### config.mk
export PLATFORM = asap7
export DESIGN_NAME = branch_predict_unit
export DESIGN_NICKNAME = d
export VERILOG_FILES = /design/src/rtl/riscv_pkg.sv /design/src/rtl/branch_compare.sv /design/src/rtl/branch_predict_unit.sv
export SDC_FILE = /design/constraint.sdc
export NUM_CORES = 1
export LEC_CHECK = 0
export BUFFER_PORTS_ARGS = -buffer_cell BUFx3_ASAP7_75t_R
export CAP_MARGIN = 25
export CORE_MARGIN = 2
export CORE_UTILIZATION = 45
export CORNER = BC
export CTS_CLUSTER_SIZE = 30
export DETAILED_ROUTE_END_ITERATION = 12
export PLACE_DENSITY = 0.68
export SYNTH_ARGS = -nofsm -noshare
export SYNTH_HDL_FRONTEND = slang
export SYNTH_SLANG_ARGS = --single-unit
### constraint.sdc
# times in ps, capacitances in fF
create_clock -name clk_i -period 522 [get_ports clk_i]
set_input_delay 156.6 -clock clk_i [delete_from_list [all_inputs] [get_ports clk_i]]
set_output_delay 156.6 -clock clk_i [all_outputs]
set_load 1 [all_outputs]
### src/rtl/riscv_pkg.sv
// rtl/riscv_pkg.sv - RV32I branch funct3 encodings and BHT counter types
package riscv_pkg;

  localparam logic [2:0] F3_BEQ  = 3'b000;
  localparam logic [2:0] F3_BNE  = 3'b001;
  localparam logic [2:0] F3_BLT  = 3'b100;
  localparam logic [2:0] F3_BGE  = 3'b101;
  localparam logic [2:0] F3_BLTU = 3'b110;
  localparam logic [2:0] F3_BGEU = 3'b111;

  localparam int BHT_CNT_W = 2;
  typedef logic [BHT_CNT_W-1:0] bht_cnt_t;
  // Weakly-not-taken: MSB clear, all lower bits set.
  localparam bht_cnt_t BHT_CNT_RESET = {1'b0, {(BHT_CNT_W-1){1'b1}}};

endpackage

### src/rtl/branch_compare.sv
// rtl/branch_compare.sv - combinational RV32I branch condition evaluation from full operands
module branch_compare
  import riscv_pkg::*;
#(
  parameter int XLEN = 32
) (
  input  logic [2:0]      funct3_i,
  input  logic [XLEN-1:0] rs1_i,
  input  logic [XLEN-1:0] rs2_i,
  output logic            taken_o,
  output logic            illegal_o
);

  logic eq;
  logic lt;
  logic ltu;

  assign eq  = (rs1_i == rs2_i);
  assign lt  = ($signed(rs1_i) < $signed(rs2_i));
  assign ltu = (rs1_i < rs2_i);

  always_comb begin
    taken_o   = 1'b0;
    illegal_o = 1'b0;
    case (funct3_i)
      F3_BEQ:  taken_o = eq;
      F3_BNE:  taken_o = ~eq;
      F3_BLT:  taken_o = lt;
      F3_BGE:  taken_o = ~lt;
      F3_BLTU: taken_o = ltu;
      F3_BGEU: taken_o = ~ltu;
      default: illegal_o = 1'b1;
    endcase
  end

endmodule

### src/rtl/branch_predict_unit.sv
// rtl/branch_predict_unit.sv - BHT branch predictor with resolve/train port
// Optional performance counters enabled by defining BRANCH_STATS_EN.
module branch_predict_unit
  import riscv_pkg::*;
#(
  parameter int XLEN        = 32,
  parameter int BHT_ENTRIES = 64,
  parameter int CNT_W       = BHT_CNT_W,
  parameter int STAT_W      = 32
) (
  input  logic              clk_i,
  input  logic              rst_i,
  input  logic              pred_valid_i,
  input  logic [XLEN-1:0]   pred_pc_i,
  output logic              pred_valid_o,
  output logic              pred_taken_o,
  input  logic              res_valid_i,
  input  logic [XLEN-1:0]   res_pc_i,
  input  logic [2:0]        res_funct3_i,
  input  logic [XLEN-1:0]   res_rs1_i,
  input  logic [XLEN-1:0]   res_rs2_i,
  input  logic              res_pred_taken_i,
  output logic              branch_taken_o,
  output logic              mispredict_o,
  output logic              illegal_o,
  output logic [STAT_W-1:0] stat_branches_o,
  output logic [STAT_W-1:0] stat_mispred_o
);

  localparam int IDX_W = $clog2(BHT_ENTRIES);
  localparam logic [CNT_W-1:0] CNT_RESET = {1'b0, {(CNT_W-1){1'b1}}};
  localparam logic [CNT_W-1:0] CNT_MAX   = {CNT_W{1'b1}};

  logic [CNT_W-1:0] bht_q [BHT_ENTRIES];
  logic [CNT_W-1:0] cnt_d;
  logic [IDX_W-1:0] pred_idx;
  logic [IDX_W-1:0] res_idx;
  logic             cmp_taken;
  logic             cmp_illegal;
  logic             res_legal;
  logic             pred_valid_q;
  logic             pred_taken_q;

  // Word-aligned PCs: bits [1:0] and everything above the index are not used.
  logic unused_pc_bits;
  assign unused_pc_bits = ^{pred_pc_i[XLEN-1:IDX_W+2], pred_pc_i[1:0],
                            res_pc_i[XLEN-1:IDX_W+2], res_pc_i[1:0]};

  assign pred_idx = pred_pc_i[IDX_W+1:2];
  assign res_idx  = res_pc_i[IDX_W+1:2];

  branch_compare #(.XLEN(XLEN)) u_branch_compare (
    .funct3_i  (res_funct3_i),
    .rs1_i     (res_rs1_i),
    .rs2_i     (res_rs2_i),
    .taken_o   (cmp_taken),
    .illegal_o (cmp_illegal)
  );

  assign res_legal      = res_valid_i & ~cmp_illegal;
  assign branch_taken_o = res_legal & cmp_taken;
  assign mispredict_o   = res_legal & (cmp_taken != res_pred_taken_i);
  assign illegal_o      = res_valid_i & cmp_illegal;

  always_comb begin
    cnt_d = bht_q[res_idx];
    if (cmp_taken) begin
      if (bht_q[res_idx] != CNT_MAX) cnt_d = bht_q[res_idx] + 1'b1;
    end else begin
      if (bht_q[res_idx] != '0) cnt_d = bht_q[res_idx] - 1'b1;
    end
  end

  // Lookup samples bht_q before this edge's update lands: read-before-write.
  always_ff @(posedge clk_i) begin
    if (rst_i) begin
      for (int i = 0; i < BHT_ENTRIES; i++) bht_q[i] <= CNT_RESET;
      pred_valid_q <= 1'b0;
      pred_taken_q <= 1'b0;
    end else begin
      if (res_legal) bht_q[res_idx] <= cnt_d;
      pred_valid_q <= pred_valid_i;
      pred_taken_q <= pred_valid_i & bht_q[pred_idx][CNT_W-1];
    end
  end

  assign pred_valid_o = pred_valid_q;
  assign pred_taken_o = pred_taken_q;

`ifdef BRANCH_STATS_EN
  logic [STAT_W-1:0] stat_branches_q;
  logic [STAT_W-1:0] stat_mispred_q;

  always_ff @(posedge clk_i) begin
    if (rst_i) begin
      stat_branches_q <= '0;
      stat_mispred_q  <= '0;
    end else begin
      if (res_legal && (stat_branches_q != '1)) stat_branches_q <= stat_branches_q + 1'b1;
      if (mispredict_o && (stat_mispred_q != '1)) stat_mispred_q <= stat_mispred_q + 1'b1;
    end
  end

  assign stat_branches_o = stat_branches_q;
  assign stat_mispred_o  = stat_mispred_q;
`else
  assign stat_branches_o = '0;
  assign stat_mispred_o  = '0;
`endif

endmodule

==> key figures, run 1 <==
Floorplanning
  – Width of the chip: 21.6 µm
  – Die Footprint: 468 µm²
  – Floorplan row count: 64
  – Initial Util: 0.461
  – Chip height: 21.6 µm
  – Boundary Pins: a little over 200
  – Core box area: 303 µm²

Hold path
  – Hold Crit Endpoint: bht_q[16][1]
  – Class of the worst hold path: register to register
  – Hold path depth: 2
  – Min-delay src: bht_q[16][1]

Finish
  – Ratio of cells with drive above 1 in the final layout: 0.370
  – Diode count: 0
  – Synth-to-layout area growth: 10.0%
  – NumNets Final: 1428
  – Final std cells w/o fill: roughly 1400

Clock network
  – Clock Latency Late Sink: around 63 ps
  – Worst-path clk slew: 11 ps
  – Bufs on Longest Clock Path: 2
  – H-tree Lvls: 4
  – # clock sinks: 130
  – Post-CTS setup repair buffer count: 0
  – CTS Root Cell: BUFx4
  – Cts bufs inserted: 17
  – CTS tree: done

Timing
  – Min cycle time layout: between 500 and 600 ps
  – Relative slew slack: 0.521
  – Fin. max-slew vios: 0
  – Worst-Margin Slew: between 150 and 200 ps
  – Final worst path period share: 1.04
  – Hold slack: 46.4 ps
  – Final Hold Fails: 0
  – Max Freq: 1.85 GHz
  – Clock Skew: 4.24 ps
  – Setup ws final: -18.5 ps
  – Final setup fails: 2
  – RSZ-0062 raised after global routing: yes

Global route
  – GRT Residual Overflow: 0
  – Largest net degree at the start of global routing: 65
  – All-layer global routing usage: 0.0784
  – First-pass GRT wire length: 4.76 mm
  – Vias in the first global route: 9540

Placement
  – GP Congestion: 0.551
  – Hpwl dp: 2.29 mm
  – Setup WS pre-CTS: -22.5 ps
  – I/O Buffers: 88
  – Placed cell count: 1401

Power
  – Pwr Density: about 6700 nW/µm²
  – Leakage power: 0.102 µW
  – Worst VDD drop: ~2500 µV

Synth
  – Mapped cell area: between 100 and 150 µm²
  – Post-synthesis adder-cell area fraction: 0.0122
  – Xor and xnor area share after synthesis: 0.0369
  – Mapped Cells: 1196
  – Simple-gate area share of the yosys netlist: 0.276
  – YS warnings: 1
  – Sequential fraction of the synthesis area: 0.271
  – Synth cell types: 41
  – Compound-cell area share of the yosys netlist: 0.273
  – Register bit total from synthesis: 130
  – Main combinational cell family by area after synthesis: simple AND/OR/NAND/NOR gates
  – Synth Area per Inst: 0.117 µm²

Worst setup path
  – Crit end category: output port
  – Reg2reg setup slack: 247 ps
  – Crit path kind: input pin to output port
  – RR Endpoint: bht_q[24][0]
  – Critical Path AT: 384 ps
  – R2R depth: 9
  – CP required: 365 ps
  – R2r startpoint: bht_q[58][0]
  – Worst-path fanout max: 3
  – Startpoint types: input pin

Drt
  – WL per Instance: 2.14 µm
  – Post-Route WL: roughly 3.1 mm
  – Vias per inst: 7.21
  – Initial DRT Pass Iterations: 4
  – Post-DRT Antenna Nets: 0
  – Via Count: 10300
  – Residual DRC: 0
  – Initial DRC Count: 180

Job
  – Max_cap viols: 0

Outcome
  – Failing checks: setup timing
  – Outcome: complete, but fails checks
through the flow:
step / area, µm² / total power (µW) / util / setup TNS (ps)
final: 154 / 1020 / 0.508 / -34.6
after global routing: 154 / 1050 / 0.508 / -48.6
after CTS: 154 / 1030 / 0.507 / -34.8
after detailed placement: 148 / 589 / 0.488 / -42.7
after global placement: 148 / 589 / 0.488 / -41.4
after floorplan: 143 / 561 / - / 0
timing repair:
item / 4_1_cts / 5_1_grt
hold buffers: 0 / 0
resized for setup: 10 / 2
pin swaps: 11 / 2
endpoints found under the setup margin: 2 / 2
where the power goes:
part           leakage [µW]  internal, µW  switching, µW
Sequential           0.0188           378           1.18
Combinational        0.0778          93.6            106
Clock               0.00528           287            158
metal layers:
metal / vias to the layer above / share of wire / GRT usage / wire length [µm]
M1: 4163 / - / - / -
M2: 5527 / 0.38 / 0.167 / 1160
M3: 544 / 0.48 / 0.157 / 1460
M4: 99 / 0.12 / 0.0399 / 368
M5: 0 / 0.027 / 0.0172 / 82
M6: 0 / 0 / 0 / 0
M7: - / 0 / 0 / 0
registers in the layout (all words and copies together), names as in the netlist:
name,cells
pred_taken_o,1
pred_valid_o,1
bht_q,128
cells in the mapped netlist, drive strengths merged:
master    n  share of area
OR3     164           0.10
OA31      2         0.0031
MAJ      13          0.012
OA211    40          0.033
INV     148          0.046
AO211     5         0.0083
AOI21     3         0.0025
TIELO     1        0.00031
OAI21    69          0.058
AO33      1         0.0010
XNOR2    32          0.037
OR4      10         0.0073
AND5      2         0.0029
OAI22    40          0.042
AO221     2         0.0021
AOI221    1         0.0015
AND3     27          0.019
AO222     1         0.0013
OA21     72          0.053
NOR2     65          0.041
AO22     10         0.0094
OR2      71          0.044
AND2     25          0.016
AOI22     4         0.0042
AO32      4         0.0033
DFFHQN  130           0.27
AO31      8          0.013
AO21     20          0.013
AND4     17          0.013
NAND2    50          0.031
OA22     24          0.025
BUF     135          0.085
worst max-delay path by stage:
| stage | from | endpoint |
|---|---|---|
| 3_5_place_dp | res_rs2_i[28] | mispredict_o |
| 4_1_cts | res_rs2_i[14] | mispredict_o |
| 5_1_grt | res_rs2_i[14] | mispredict_o |
| 6_report | res_rs2_i[14] | mispredict_o |
| 2_1_floorplan | res_rs2_i[27] | mispredict_o |
| 3_3_place_gp | res_rs2_i[28] | mispredict_o |
cells by family after synthesis:
group                    Yosys count
AND/OR/NAND/NOR                  431
AO/OA/AOI/OAI                    306
buffers and inverters            283
flip-flops                       130
XOR/XNOR                          32
adder cells (fa/ha/maj)           13
other                              1
layout by cell type (no fill, tap or decap), types with 2 or more instances in the layout:
| cell type | count |
|---|---|
| OA22x2 | 24 |
| AOI22x1 | 4 |
| BUFx3 | 138 |
| TIELOx1 | 64 |
| NOR2x1 | 65 |
| BUFx10 | 16 |
| AND4x1 | 16 |
| AO211x2 | 5 |
| XNOR2x1 | 2 |
| OA21x2 | 72 |
| XNOR2x2 | 30 |
| BUFx4f | 7 |
| AO22x1 | 10 |
| AND2x2 | 25 |
| OA211x2 | 40 |
| AO21x1 | 20 |
| OAI22x1 | 40 |
| AOI21x1 | 3 |
| AO221x1 | 2 |
| MAJx2 | 13 |
| OR2x2 | 71 |
| OR3x1 | 159 |
| INVx3 | 3 |
| DFFHQNx1 | 130 |
| AND3x1 | 25 |
| OR3x2 | 5 |
| NAND2x1 | 50 |
| OA31x2 | 2 |
| BUFx6f | 9 |
| AND3x4 | 2 |
| AO31x2 | 8 |
| BUFx12 | 4 |
| AO32x1 | 4 |
| INVx1 | 147 |
| OR4x1 | 10 |
| OAI21x1 | 69 |
worst max-delay path, cell delays in order:
cell     delay (ps)
BUFx6f           10
XNOR2x2          21
AND4x1           28
AND4x1           26
AND3x1           20
AO32x1           22
OA21x2           19
AO21x1           13
OA31x2           23
OR3x1            12
AND3x1           17
BUFx3            14
layout make-up:
type / count / area [µm²]
Clock inverter: 4 / 0.321
Tie cell: 64 / 2.80
Clock buffer: 28 / 5.39
Fill cell: 1602 / 149
Inverter: 148 / 6.49
Sequential cell: 130 / 37.9
Timing Repair Buffer: 149 / 13.6
Tap cell: 128 / 3.73
Multi-Input combinational cell: 782 / 83.7
(Power assumes the default switching activity.)
==> run 2, diff against run 1 <==
--- a/config.mk
+++ b/config.mk
@@ -8,11 +8,10 @@
 export BUFFER_PORTS_ARGS = -buffer_cell BUFx3_ASAP7_75t_R
 export CAP_MARGIN = 25
 export CORE_MARGIN = 2
-export CORE_UTILIZATION = 45
+export CORE_UTILIZATION = 37
 export CORNER = BC
-export CTS_CLUSTER_SIZE = 30
+export CTS_CLUSTER_SIZE = 20
 export DETAILED_ROUTE_END_ITERATION = 12
-export PLACE_DENSITY = 0.68
 export SYNTH_ARGS = -nofsm -noshare
 export SYNTH_HDL_FRONTEND = slang
 export SYNTH_SLANG_ARGS = --single-unit
==> key figures, run 2 (synthesis results as in run 1) <==
Outcome
  – Outcome: complete, but fails checks
  – Failing checks: setup timing

Floorplanning
  – Width of the chip: 23.4 µm (+8.4%)
  – Chip height: 23.4 µm (+8.4%)
  – Core box area: 372 µm² (+23%)
  – Boundary Pins: 205 (unchanged)
  – Floorplan row count: 71 (+11%)
  – Die Footprint: 550 µm² (+17%)
  – Initial Util: 0.377 (-0.0849)

Global route
  – All-layer global routing usage: 0.0705 (-0.00792)
  – Vias in the first global route: 9727 (+2.0%)
  – Largest net degree at the start of global routing: 65 (unchanged)
  – GRT Residual Overflow: 0 (unchanged)
  – First-pass GRT wire length: 5.06 mm (+6.3%)

Clock network
  – Clock Latency Late Sink: 63 ps (about the same)
  – H-tree Lvls: 4 (unchanged)
  – Worst-path clk slew: 11 ps (about the same)
  – CTS Root Cell: BUFx4
  – CTS tree: done
  – Bufs on Longest Clock Path: 2 (unchanged)
  – # clock sinks: 130 (unchanged)
  – Cts bufs inserted: 17 (unchanged)

Worst setup path
  – Crit path kind: input pin to output port
  – CP required: 365 ps (about the same)
  – R2R depth: 9 (unchanged)
  – Worst-path fanout max: 3 (unchanged)
  – Startpoint types: input pin
  – R2r startpoint: bht_q[57][0]
  – CP Launch Point: res_rs1_i[11]
  – Critical Path AT: 382 ps (-2 ps)
  – RR Endpoint: bht_q[28][0]
  – Reg2reg setup slack: 244 ps (-3 ps)
  – Crit end category: output port

Placement
  – I/O Buffers: 88 (unchanged)
  – Placed Instance Area: 149 µm² (+0.81%)
  – Hpwl dp: 2.46 mm (+7.7%)
  – GP Congestion: 0.555 (+0.73%)
  – Placed cell count: 1420 (+1.4%)

Drt
  – Via Count: 10400 (+0.27%)
  – Initial DRT Pass Iterations: 4 (unchanged)
  – Post-DRT Antenna Nets: 0 (unchanged)
  – Initial DRC Count: 208 (+16%)
  – Post-Route WL: 3.31 mm (+7.6%)
  – Residual DRC: 0 (unchanged)
  – Vias per inst: 7.13 (-1.1%)
  – WL per Instance: 2.28 µm (+6.1%)

Power
  – Worst VDD drop: 2750 µV (+8.4%)
  – Pwr Density: 6770 nW/µm² (+1.8%)
  – Combinational power share: 0.196 (about the same)
  – Int Pwr: 780 µW (+2.9%)
  – Psw: 272 µW (+2.6%)
  – Leakage power: 0.103 µW (+1.4%)
  – Clk pwr share: 0.444 (+0.010)
  – Sw Ratio: 0.258 (-0.000604)
  – Reg power frac: 0.361 (-0.010)
  – Tot Pwr: 1050 µW (+2.8%)

Finish
  – Synth-to-layout area growth: 11.1%
  – NumNets Final: 1434 (+0.42%)
  – Biggest register: bht_q
  – Number of flip-flops under the largest register name: 128 (unchanged)
  – Final Instance Area: 155 µm² (+0.96%)
  – Most common cell after layout, fill and taps aside: OR3x1
  – Final std cells w/o fill: 1453 (+1.4%)
  – Ratio of cells with drive above 1 in the final layout: 0.373 (+0.00288)
  – Diode count: 0 (unchanged)
  – Most frequent cells in the layout: OR3x1, INVx1, BUFx3

Timing
  – Min cycle time layout: 539 ps (-1.62 ps)
  – Final setup fails: 2 (unchanged)
  – Worst-Margin Slew: 209 ps (+55.9 ps)
  – Relative slew slack: 0.347 (-0.175)
  – Final worst path period share: 1.03 (-0.00311)
  – Max Freq: 1.86 GHz (+0.30%)
  – Fin. max-slew vios: 0 (unchanged)
  – Final Hold Fails: 0 (unchanged)
  – Setup ws final: -16.8 ps (+1.62 ps)
  – RSZ-0062 raised after global routing: yes
  – Clock Skew: 4.19 ps (-0.0476 ps)

Hold path
  – Hold Crit Endpoint: bht_q[1][1]
  – Class of the worst hold path: register to register
  – Min-delay src: bht_q[1][1]
  – Hold path depth: 2 (unchanged)

Job
  – Max_cap viols: 0 (unchanged)
==> run 2: worst max-delay path by stage <==
stage                    to  slack (ps)
5_1_grt        mispredict_o         -24
3_3_place_gp   mispredict_o         -22
4_1_cts        mispredict_o         -18
2_1_floorplan  mispredict_o           5
6_report       mispredict_o         -17
3_5_place_dp   mispredict_o         -23
==> run 2: final cells by class <==
class                   instances  area (µm²)
well taps                     142        4.14
fillers                      1876         216
tie cells                      64        2.80
flip-flops and latches        130        37.9
inverters                     148        6.49
clock buffers                  28        5.67
clock inverters                 4       0.292
multi-input cells             782        83.7
repair buffers                155        14.4
==> run 2: critical path, cell delays in order <==
cell and delay, ps:
BUFx4f 11, XNOR2x2 21, AND4x1 27, AND4x1 26, AND3x1 20, AO32x1 23, OA21x2 19, AO21x1 12
OA31x2 23, OR3x1 12, AND3x1 17, BUFx3 13
==> run 2: timing repair <==
| item | CTS | global route |
|---|---|---|
| pin swaps | 11 | 1 |
| setup buffers | 1 | 0 |
| hold buffers | 0 | 0 |
| gates cloned | 0 | 0 |
| setup endpoints to repair | 2 | 2 |
| resized for setup | 8 | 2 |
==> run 2: power groups by stage <==
stage | combinational, µW | sequential (µW) | clock [µW]
final | 206 | 379 | 467
after floorplan | 170 | 391 | 0
after global routing | 215 | 379 | 481
after global placement | 203 | 392 | 0
after CTS | 205 | 380 | 469
after detailed placement | 203 | 391 | 0
==> run 2: routing by layer <==
metal / GRT usage / vias to the layer above / routed length [µm]
M4: 0.0307 / 107 / 333
M7: 0 / - / 0
M2: 0.153 / 5556 / 1270
M1: - / 4177 / -
M6: 0.000440 / 0 / 1
M3: 0.141 / 517 / 1590
M5: 0.0169 / 4 / 104
==> run 2: metrics by stage <==
step                setup slack (ps)   util  hold slack [ps]  TNS (ps)
floorplan                       4.50      -             44.4         0
global placement               -22.1  0.401             45.8     -42.9
detailed placement             -22.7  0.401             46.4     -44.2
CTS                            -18.1  0.418             46.7     -34.8
global route                   -23.6  0.418             48.4     -45.6
finish                         -16.8  0.418             46.9     -32.5
